## src/rtl/acq_pkg.sv

```systemverilog
// Shared state encoding and constants for the acquisition trigger sequencer.
package acq_pkg;

    typedef enum logic [2:0] {
        ST_IDLE     = 3'd0,
        ST_ARMED    = 3'd1,
        ST_CAPTURE  = 3'd2,
        ST_COMP_RST = 3'd3,
        ST_HOLDOFF  = 3'd4,
        ST_DONE     = 3'd5
    } acq_state_e;

    localparam logic [7:0] MISSED_MAX = 8'd255;

    function automatic logic [7:0] sat_inc(input logic [7:0] v);
        return (v == MISSED_MAX) ? v : v + 8'd1;
    endfunction

endpackage

```

## src/rtl/acq_trig_qualifier.sv

```systemverilog
// Masked rising-edge trigger detect plus software trigger; combinational outputs
// from one registered history bit per source.
module acq_trig_qualifier
    import acq_pkg::*;
#(
    parameter int NUM_SRC = 2
) (
    input  logic               clk,
    input  logic               reset,
    input  logic [NUM_SRC-1:0] trig_in,
    input  logic [NUM_SRC-1:0] mask,
    input  logic               manual,
    output logic               trig_pulse,
    output logic [NUM_SRC-1:0] src_vec
);

    logic [NUM_SRC-1:0] masked;
    logic [NUM_SRC-1:0] prev_q;
    logic [NUM_SRC-1:0] edge_vec;

    assign masked = trig_in & mask;

    always_ff @(posedge clk or posedge reset) begin
        if (reset) prev_q <= '0;
        else       prev_q <= masked;
    end

    assign edge_vec   = masked & ~prev_q;
    assign trig_pulse = manual | (|edge_vec);
    assign src_vec    = manual ? '1 : edge_vec;

endmodule

```

## src/rtl/acq_trigger_sequencer.sv

```systemverilog
// Arms, qualifies triggers and gates fixed-length record writes (wr_en 1 cycle after trigger);
// store_full rejects triggers. Optional TRIG_TIMESTAMP_EN adds trig_ts/ts_valid.
module acq_trigger_sequencer
    import acq_pkg::*;
#(
    parameter int NUM_SRC = 2,
    parameter int LEN_W   = 12,
    parameter int EVT_W   = 8,
    parameter int HOLD_W  = 16,
    parameter int RST_CYC = 4
`ifdef TRIG_TIMESTAMP_EN
    , parameter int TS_W  = 32
`endif
) (
    input  logic               clk,
    input  logic               reset,
    input  logic               cfg_arm,
    input  logic               cfg_disarm,
    input  logic               cfg_auto_rearm,
    input  logic               cfg_manual_trig,
    input  logic [NUM_SRC-1:0] cfg_src_mask,
    input  logic [EVT_W-1:0]   cfg_num_events,
    input  logic [LEN_W-1:0]   cfg_post_len,
    input  logic [HOLD_W-1:0]  cfg_holdoff,
    input  logic [NUM_SRC-1:0] trig_in,
    input  logic               store_full,
    input  logic               readout_done,
    output logic               wr_en,
    output logic               wr_last,
    output logic               comp_reset,
    output logic               armed,
    output logic               acq_done,
    output logic [NUM_SRC-1:0] src_latched,
    output logic [7:0]         missed_trig,
`ifdef TRIG_TIMESTAMP_EN
    output logic [TS_W-1:0]    trig_ts,
    output logic               ts_valid,
`endif
    output logic [2:0]         state
);

    localparam int RC_W = (RST_CYC > 1) ? $clog2(RST_CYC) : 1;

    acq_state_e         state_q;
    logic [NUM_SRC-1:0] mask_q;
    logic [LEN_W-1:0]   len_q, len_cnt_q;
    logic [EVT_W-1:0]   evt_num_q, evt_q;
    logic [HOLD_W-1:0]  hold_q, hold_cnt_q;
    logic [RC_W-1:0]    rst_cnt_q;
    logic               dis_pend_q;
    logic               wr_en_q, wr_last_q, comp_reset_q, armed_q, done_q;
    logic [NUM_SRC-1:0] src_q;
    logic [7:0]         missed_q;

    logic               trig_pulse;
    logic [NUM_SRC-1:0] src_vec;
    logic [EVT_W-1:0]   evt_d, evt_goal;
    logic               finish, accept, miss_ev, busy;

    acq_trig_qualifier #(.NUM_SRC(NUM_SRC)) u_qual (
        .clk        (clk),
        .reset      (reset),
        .trig_in    (trig_in),
        .mask       (mask_q),
        .manual     (cfg_manual_trig),
        .trig_pulse (trig_pulse),
        .src_vec    (src_vec)
    );

    // Programming zero events still yields one record per acquisition.
    assign evt_d    = evt_q + EVT_W'(1);
    assign evt_goal = (evt_num_q == '0) ? EVT_W'(1) : evt_num_q;
    assign finish   = (evt_d == evt_goal) || dis_pend_q || cfg_disarm;
    assign busy     = (state_q == ST_CAPTURE) || (state_q == ST_COMP_RST) || (state_q == ST_HOLDOFF);
    assign accept   = (state_q == ST_ARMED) && !cfg_disarm && trig_pulse && !store_full;
    assign miss_ev  = trig_pulse && (busy || ((state_q == ST_ARMED) && !cfg_disarm && store_full));

    always_ff @(posedge clk or posedge reset) begin
        if (reset) begin
            state_q      <= ST_IDLE;
            mask_q       <= '0;
            len_q        <= '0;
            evt_num_q    <= '0;
            hold_q       <= '0;
            evt_q        <= '0;
            len_cnt_q    <= '0;
            hold_cnt_q   <= '0;
            rst_cnt_q    <= '0;
            dis_pend_q   <= 1'b0;
            wr_en_q      <= 1'b0;
            wr_last_q    <= 1'b0;
            comp_reset_q <= 1'b0;
            armed_q      <= 1'b0;
            done_q       <= 1'b0;
            src_q        <= '0;
        end else begin
            if (cfg_disarm && (busy || state_q == ST_DONE)) dis_pend_q <= 1'b1;
            case (state_q)
                ST_IDLE: begin
                    if (cfg_arm && !cfg_disarm) begin
                        mask_q     <= cfg_src_mask;
                        len_q      <= cfg_post_len;
                        evt_num_q  <= cfg_num_events;
                        hold_q     <= cfg_holdoff;
                        evt_q      <= '0;
                        dis_pend_q <= 1'b0;
                        armed_q    <= 1'b1;
                        state_q    <= ST_ARMED;
                    end
                end
                ST_ARMED: begin
                    if (cfg_disarm) begin
                        armed_q <= 1'b0;
                        state_q <= ST_IDLE;
                    end else if (accept) begin
                        armed_q   <= 1'b0;
                        wr_en_q   <= 1'b1;
                        wr_last_q <= (len_q == '0);
                        len_cnt_q <= '0;
                        src_q     <= src_vec;
                        state_q   <= ST_CAPTURE;
                    end
                end
                ST_CAPTURE: begin
                    if (len_cnt_q == len_q) begin
                        wr_en_q      <= 1'b0;
                        wr_last_q    <= 1'b0;
                        comp_reset_q <= 1'b1;
                        rst_cnt_q    <= '0;
                        state_q      <= ST_COMP_RST;
                    end else begin
                        len_cnt_q <= len_cnt_q + LEN_W'(1);
                        wr_last_q <= ((len_cnt_q + LEN_W'(1)) == len_q);
                    end
                end
                ST_COMP_RST: begin
                    if (rst_cnt_q == RC_W'(RST_CYC - 1)) begin
                        comp_reset_q <= 1'b0;
                        if (hold_q == '0) begin
                            evt_q   <= evt_d;
                            done_q  <= finish;
                            armed_q <= !finish;
                            state_q <= finish ? ST_DONE : ST_ARMED;
                        end else begin
                            hold_cnt_q <= '0;
                            state_q    <= ST_HOLDOFF;
                        end
                    end else begin
                        rst_cnt_q <= rst_cnt_q + RC_W'(1);
                    end
                end
                ST_HOLDOFF: begin
                    if (hold_cnt_q == hold_q - HOLD_W'(1)) begin
                        evt_q   <= evt_d;
                        done_q  <= finish;
                        armed_q <= !finish;
                        state_q <= finish ? ST_DONE : ST_ARMED;
                    end else begin
                        hold_cnt_q <= hold_cnt_q + HOLD_W'(1);
                    end
                end
                ST_DONE: begin
                    if (readout_done) begin
                        done_q     <= 1'b0;
                        dis_pend_q <= 1'b0;
                        evt_q      <= '0;
                        if (cfg_auto_rearm && !dis_pend_q && !cfg_disarm) begin
                            armed_q <= 1'b1;
                            state_q <= ST_ARMED;
                        end else begin
                            state_q <= ST_IDLE;
                        end
                    end
                end
                default: state_q <= ST_IDLE;
            endcase
        end
    end

    // Only an accepted arm clears the rejected-trigger count.
    always_ff @(posedge clk or posedge reset) begin
        if (reset)                                              missed_q <= '0;
        else if (state_q == ST_IDLE && cfg_arm && !cfg_disarm) missed_q <= '0;
        else if (miss_ev)                                       missed_q <= sat_inc(missed_q);
    end

`ifdef TRIG_TIMESTAMP_EN
    logic [TS_W-1:0] ts_cnt_q, trig_ts_q;
    logic            ts_valid_q;

    always_ff @(posedge clk or posedge reset) begin
        if (reset) begin
            ts_cnt_q   <= '0;
            trig_ts_q  <= '0;
            ts_valid_q <= 1'b0;
        end else begin
            ts_cnt_q   <= ts_cnt_q + TS_W'(1);
            ts_valid_q <= accept;
            if (accept) trig_ts_q <= ts_cnt_q;
        end
    end

    assign trig_ts  = trig_ts_q;
    assign ts_valid = ts_valid_q;
`endif

    assign wr_en       = wr_en_q;
    assign wr_last     = wr_last_q;
    assign comp_reset  = comp_reset_q;
    assign armed       = armed_q;
    assign acq_done    = done_q;
    assign src_latched = src_q;
    assign missed_trig = missed_q;
    assign state       = state_q;

endmodule

```

## config.mk

```make
export PLATFORM = ihp-sg13g2
export DESIGN_NAME = acq_trigger_sequencer
export DESIGN_NICKNAME = d
export VERILOG_FILES = /design/src/rtl/acq_pkg.sv /design/src/rtl/acq_trig_qualifier.sv /design/src/rtl/acq_trigger_sequencer.sv
export SDC_FILE = /design/constraint.sdc
export NUM_CORES = 1
export LEC_CHECK = 0
export ABC_AREA = 1
export BUFFER_PORTS_ARGS = -buffer_cell sg13g2_buf_2
export CAP_MARGIN = 15
export CELL_PAD_IN_SITES_DETAIL_PLACEMENT = 1
export CELL_PAD_IN_SITES_GLOBAL_PLACEMENT = 2
export CORE_MARGIN = 25
export CORE_UTILIZATION = 42
export CTS_CLUSTER_DIAMETER = 200
export DETAILED_ROUTE_END_ITERATION = 16
export PLACE_DENSITY = 0.86
export SKIP_LAST_GASP = 1
export SLEW_MARGIN = 25
export SYNTH_ARGS = -nofsm -noshare
export SYNTH_HDL_FRONTEND = slang
export SYNTH_SLANG_ARGS = --single-unit
```

## constraint.sdc

```tcl
create_clock -name clk -period 4.9 [get_ports clk]
set_clock_uncertainty 0.1 [all_clocks]
set_input_delay 0 -clock clk [delete_from_list [all_inputs] [get_ports clk]]
set_output_delay 0 -clock clk [all_outputs]
set_load 0.1 [all_outputs]
```

* After elaboration in Yosys (flattened, before gate mapping)
Cells that the tools add are included.
Cells by class: add/sub/neg operators 6, multipliers 0, divide/modulo/power cells 0, magnitude comparators 0, equality and inequality tests 26, shifts and indexed selects 0, mux-type cells 62, bitwise logic cells 5, reductions and logical operators 46
Operators with widths (count):
- 2-to-1 mux 8 bit | 9
- 2-to-1 mux 16 bit | 3
- 2-to-1 mux 12 bit | 3
- case mux 16 bit (2 select lines) | 1
- case mux 8 bit (4 select lines) | 1
- 2-to-1 mux 3 bit | 9
- equality test 12 bit | 2
- 2-to-1 mux 1 bit | 24
- case mux 12 bit (2 select lines) | 1
- != test 2 bit (second input constant) | 9
- case mux 3 bit (6 select lines) | 1
- adder 16 x 1 -> 16 bit (second input constant) | 1
- adder 8 x 1 -> 8 bit (second input constant) | 2
- equality test 16 bit | 1
- logical NOT 16 bit | 1
- subtractor 16 x 1 -> 16 bit (second input constant) | 1
- adder 12 x 1 -> 12 bit (second input constant) | 1
- logical NOT 12 bit | 1
- AND reduction 3 bit | 4
- AND reduction 4 bit | 3
- AND reduction 6 bit | 2
- logical AND 1 bit | 11
- != test 2 x 1 -> 1 bit (second input constant) | 5
- equality test 8 bit | 1
- 28 further kinds | 48
Word-level totals: flip-flop bits (word level) 97, latch bits 0, bits in writable memories 0, bits in read-only memories 0, word-level logic and storage cells 163, memories kept 0

* Logic depth before layout (Yosys ltp)
depth in word-level cells 9, mapped depth 21

* Cells and area by module
A second synthesis with hierarchy kept.
Second synthesis, totals: cell total of the unflattened synthesis 696, area total of the unflattened synthesis 10238.6 µm²
By module, submodules not included:
- acq_trigger_sequencer | instances 1, cells an instance 681, area each 10049.9 µm², seq. area each 4653.9 µm²
- acq_trig_qualifier | instances 1, cells an instance 15, area each 188.7 µm², seq. area each 98.0 µm²

* Least setup slack after synthesis
Ideal clock, no wire load.
path kind register to register, from register state_q[0] (netlist: state[0]), to register missed_q[6] (netlist: missed_trig[6]), library setup time 0.131 ns, data arrival time 1.910 ns, path slack 2.758 ns, stages on the path, launching flop included 16, cells stage by stage dfrbpq_1 > buf_2 > inv_1 > nor3_1 > nor2b_1 > inv_1 > o21ai_1 > and3_1 > nand2_1 > nor2b_1 > nand2_1 > inv_1 > nand2_1 > nor2b_1 > o21ai_1 > a21oi_1
On the way: longest elaborated chain between the ends 7, elaborated cells on any way between the ends 17
Ends and longest elaborated chain:
- start: declaration | line acq_trigger_sequencer.sv:44 | acq_state_e state_q;
- start signal: assignment | line acq_trigger_sequencer.sv:143 | state_q <= finish ? ST_DONE : ST_ARMED;
- start signal: assignment | line acq_trigger_sequencer.sv:157 | state_q <= finish ? ST_DONE : ST_ARMED;
- equality test 3 x 2 -> 1 bit or equality test 3 x 1 -> 1 bit (tied branches) | line acq_trigger_sequencer.sv:74, acq_trigger_sequencer.sv:76
- logical OR 1 bit or logical AND 1 bit (tied branches) (2 in a row) | line acq_trigger_sequencer.sv:74, acq_trigger_sequencer.sv:76
- logical OR 1 bit | line acq_trigger_sequencer.sv:76 | assign miss_ev = trig_pulse && (busy || ((state_q == ST_ARMED) && !cfg_disarm && store_full));
- logical AND 1 bit | line acq_trigger_sequencer.sv:76
- nonzero test 2 bit (no line)
- AND reduction 2 bit (no line)
- end signal: assignment | line acq_trigger_sequencer.sv:184 | else if (miss_ev) missed_q <= sat_inc(missed_q);
- end: declaration | line acq_trigger_sequencer.sv:53 | logic [7:0] missed_q;
Parallel ways exist; a longest one is shown, timed or not. A chain may end at the register's enable or synchronous reset.

* Worst setup path in the final report
from register hold_q[1], to register hold_cnt_q[3]
On the way: longest elaborated chain between the ends 4, elaborated cells on any way between the ends 6
Ends and longest elaborated chain:
- start: declaration | line acq_trigger_sequencer.sv:48 | logic [HOLD_W-1:0] hold_q, hold_cnt_q;
- start signal: assignment | line acq_trigger_sequencer.sv:104 | hold_q <= cfg_holdoff;
- subtractor 16 x 1 -> 16 bit | line acq_trigger_sequencer.sv:153 | if (hold_cnt_q == hold_q - HOLD_W'(1)) begin
- equality test 16 bit | line acq_trigger_sequencer.sv:153
- != test 2 bit (no line)
- AND reduction 4 bit (no line) *
- end signal: assignment | line acq_trigger_sequencer.sv:159 | hold_cnt_q <= hold_cnt_q + HOLD_W'(1);
- end: declaration | line acq_trigger_sequencer.sv:48
Every way passes the cells marked *; elsewhere a longest branch is shown, timed or not.

==> flow_metrics.py <==
metrics = {
    "timing": {
        "fin_crit_sh_pct": 53.2,
        "slew_headroom_pct": 80.2,
        "finalSetupTns_ns": 0,
        "fanout_violations": 1,
        "max_freq_mhz": 383,
        "worstMarginPinSlew_ns": 0.497,
        "fin_crit_ns": 2.61,
        "fin_ws_ns": 2.29,
        "hold_violations": 0,
        "maxSlewViolCount": 0,
        "grt_setup_unrepaired": "no",
        "setup_viol": 0,
    },
    "setup_path": {
        "worst-setup-path-type": "reg -> reg",
        "start_kind": "register",
        "crit_fanout": 8,
        "cp.arrival_ns": 2.69,
        "worstRegToRegCells": 20,
        "critical_path_required_ns": 4.98,
        "startpoint": "hold_q[1]",
        "r2r_start": "hold_q[1]",
        "worstSetupEndpointType": "register",
    },
    "cells_and_area": {
        "antennaDiodeCount": 0,
        "fillers": 1604,
        "layout.nets": 855,
        "area_growth_pct": 21.8,
        "fin_area_mm2": 0.0122,
        "multi_input_comb_area_mm2": 0.00467,
        "register_area_mm2": 0.00475,
        "drive_gt1_share_pct": 14.3,
    },
    "die": {
        "well_tap_count": 0,
        "io_pins": 66,
        "die_area_mm2": 0.0418,
        "coreArea_mm2": 0.0232,
        "die_y_um": 204,
        "die_w_um": 204,
        "start_util_pct": 43.2,
        "rows": 40,
    },
    "global_route": {
        "grt.overflow.total": 0,
        "antenna_found_initial": 0,
        "grt_pass1_vias": 5184,
        "metal3_usage_pct": 10.6,
        "grt_use_metal4_pct": 0,
        "grt_pass1_wl_mm": 33.9,
        "grt.total_usage_pct": 6.99,
        "grt_max_degree": 17,
        "grt.busiest_layer": "Metal2",
        "grt_use_metal2_pct": 18.2,
    },
    "route": {
        "vias": 4831,
        "wl_mm": 21.2,
        "drt_first_pass_iters": 4,
        "drcViolationCount": 0,
        "wl_per_cell_um": 25.8,
        "drtAntennaViolNets": 0,
        "avgViaCountPerCell": 5.89,
        "drt-initial-drc-count": 235,
    },
    "synth": {
        "yosysUniqueCellTypes": 33,
        "syn_area_mm2": 0.0100,
        "syn_avg_cell_area_um2": 15.1,
        "ys_seq_area_share_pct": 47.4,
        "yosys_warnings": 1,
        "synth-seq-cells": 97,
        "synth_cells": 663,
        "ys.flop_type": "dfrbpq_1",
        "synth_nets": 711,
    },
    "hold_path": {
        "min_from": "trig_in[0]",
        "min_path_type": "in -> reg",
        "hold_depth": 4,
    },
    "power": {
        "powerDensity_mw_per_mm2": 165,
        "p_leak_uw": 0.682,
        "vdd_drop_max_mv": 5.46,
    },
    "clocking": {
        "cts_buffer_depth": 2,
        "clockRootBuffer": "buf_8",
        "cts_num_sinks": 97,
        "postCtsSetupBuffers": 0,
        "insertion_delay_ns": 0.30,
        "htree_levels": 4,
        "clk_pin_slew_ns": 0.03,
        "cts_tree": "built",
        "cts_buffers": 17,
    },
    "outcome": {
        "status": "complete, but fails checks",
        "failed_checks": "fanout limit",
    },
    "place": {
        "port_buffers": 65,
        "gp_congestion": 0.525,
        "place_area_mm2": 0.0106,
        "place_hpwl_mm": 15.7,
        "dp_slack_ns": 2.31,
    },
    "flow_run": {
        "drv_cap": 0,
    },
}
[layout by cell type, fill, tap and decap left out, drive strengths merged, types with 3 or more instances in the layout]
cell type	instances
nand2	126
buf	115
dfrbpq	97
nor2	87
inv	79
a21oi	50
dlygate4sd3	48
xnor2	37
nor3	34
o21ai	28
nand3	26
mux2	24
nand4	16
nor2b	13
xor2	10
nand2b	10
nor4	7
a22oi	3
[metrics by stage]
stage               util, %  instances  hold WS [ns]  total power (µW)
global placement       45.6        740        0.0654              1250
finish                 52.6        820         0.141              2010
global route           52.6        820         0.124              2070
CTS                    52.6        820         0.118              2020
floorplan                 -        663      -0.00731              1210
detailed placement     45.6        740        0.0681              1250
[Yosys cell counts, drive strengths merged (7+ instances only)]
cell / instances / share of area (%)
nand4: 16 / 1.7
buf: 21 / 2.6
xnor2: 37 / 5.4
mux2: 24 / 4.3
xor2: 10 / 1.4
a21oi: 50 / 4.5
nand2b: 10 / 0.96
nor2: 87 / 6.4
nand2: 126 / 10
o21ai: 28 / 2.5
inv: 64 / 3.5
nor4: 7 / 0.76
nor3: 34 / 3.4
nand3: 26 / 2.4
dfrbpq: 97 / 47
nor2b: 13 / 1.2
[layer usage]
layer	wire length, µm	share of wire [%]
Metal5	0	0
Metal4	287	1.4
Metal3	8920	42
Metal2	12000	57
[cell type report]
cell class / count / area share (%)
flip-flops and latches: 97 / 38.9
multi-input cells: 481 / 38.2
repair buffers: 146 / 13.2
clock buffers: 17 / 6.14
inverters: 64 / 2.87
clock inverters: 15 / 0.669
[logic make-up (layout without fill, tap and decap cells)]
family                 Yosys count  after routing  share of synthesized area (%)
buffers and inverters           85            242                           6.05
AO/OA/AOI/OAI                   83             83                           7.66
XOR/XNOR                        47             47                           6.81
AND/OR/NAND/NOR                327            327                           27.7
flip-flops                      97             97                           47.4
multiplexers                    24             24                           4.34
[registers in the layout (all words and copies together), names as in the netlist, 3 cells and up]
signal and count:
hold_q 16, state 3, hold_cnt_q 16, evt_q 8, evt_num_q 8, len_cnt_q 12, missed_trig 8, len_q 12
[path summary, 6_finish.rpt]
| kind | to | slack, ns |
|---|---|---|
| worst min register to register | acq_done | 0.18 |
| worst max register to register | hold_cnt_q[3] | 2.29 |
| max in group asynchronous | hold_cnt_q[3] | 3.55 |
| worst max-delay path | hold_cnt_q[3] | 2.29 |
| worst min-delay path | u_qual.prev_q[0] | 0.14 |
| min in group asynchronous | acq_done | 0.20 |
[power by group]
group / internal (µW) / total (µW) / switching, µW
sequential: 1070 / 1090 / 14.6
combinational: 56.8 / 174 / 117
clock: 498 / 749 / 250
[critical path, stage by stage (launching register included)]
cell and delay [ns]:
dfrbpq_1 0.21, nor2_2 0.11, nand3_1 0.20, nor2_2 0.10, nand3_1 0.16, nor2_2 0.16
nand2_1 0.10, nand2_1 0.06, nand2_1 0.06, nand2_1 0.04, nand2_1 0.05, nor2_1 0.07
nand2_1 0.06, nor2_1 0.10, nand3_1 0.10, nand2_1 0.13, buf_1 0.18, buf_1 0.19
buf_1 0.18, nor2_1 0.06, a21oi_1 0.06
[what timing repair did]
item                      in CTS  in global routing
hold buffers                  48                  0
resized for setup              0                  0
hold endpoints to repair      55                  0
(Power assumes the default switching activity.)
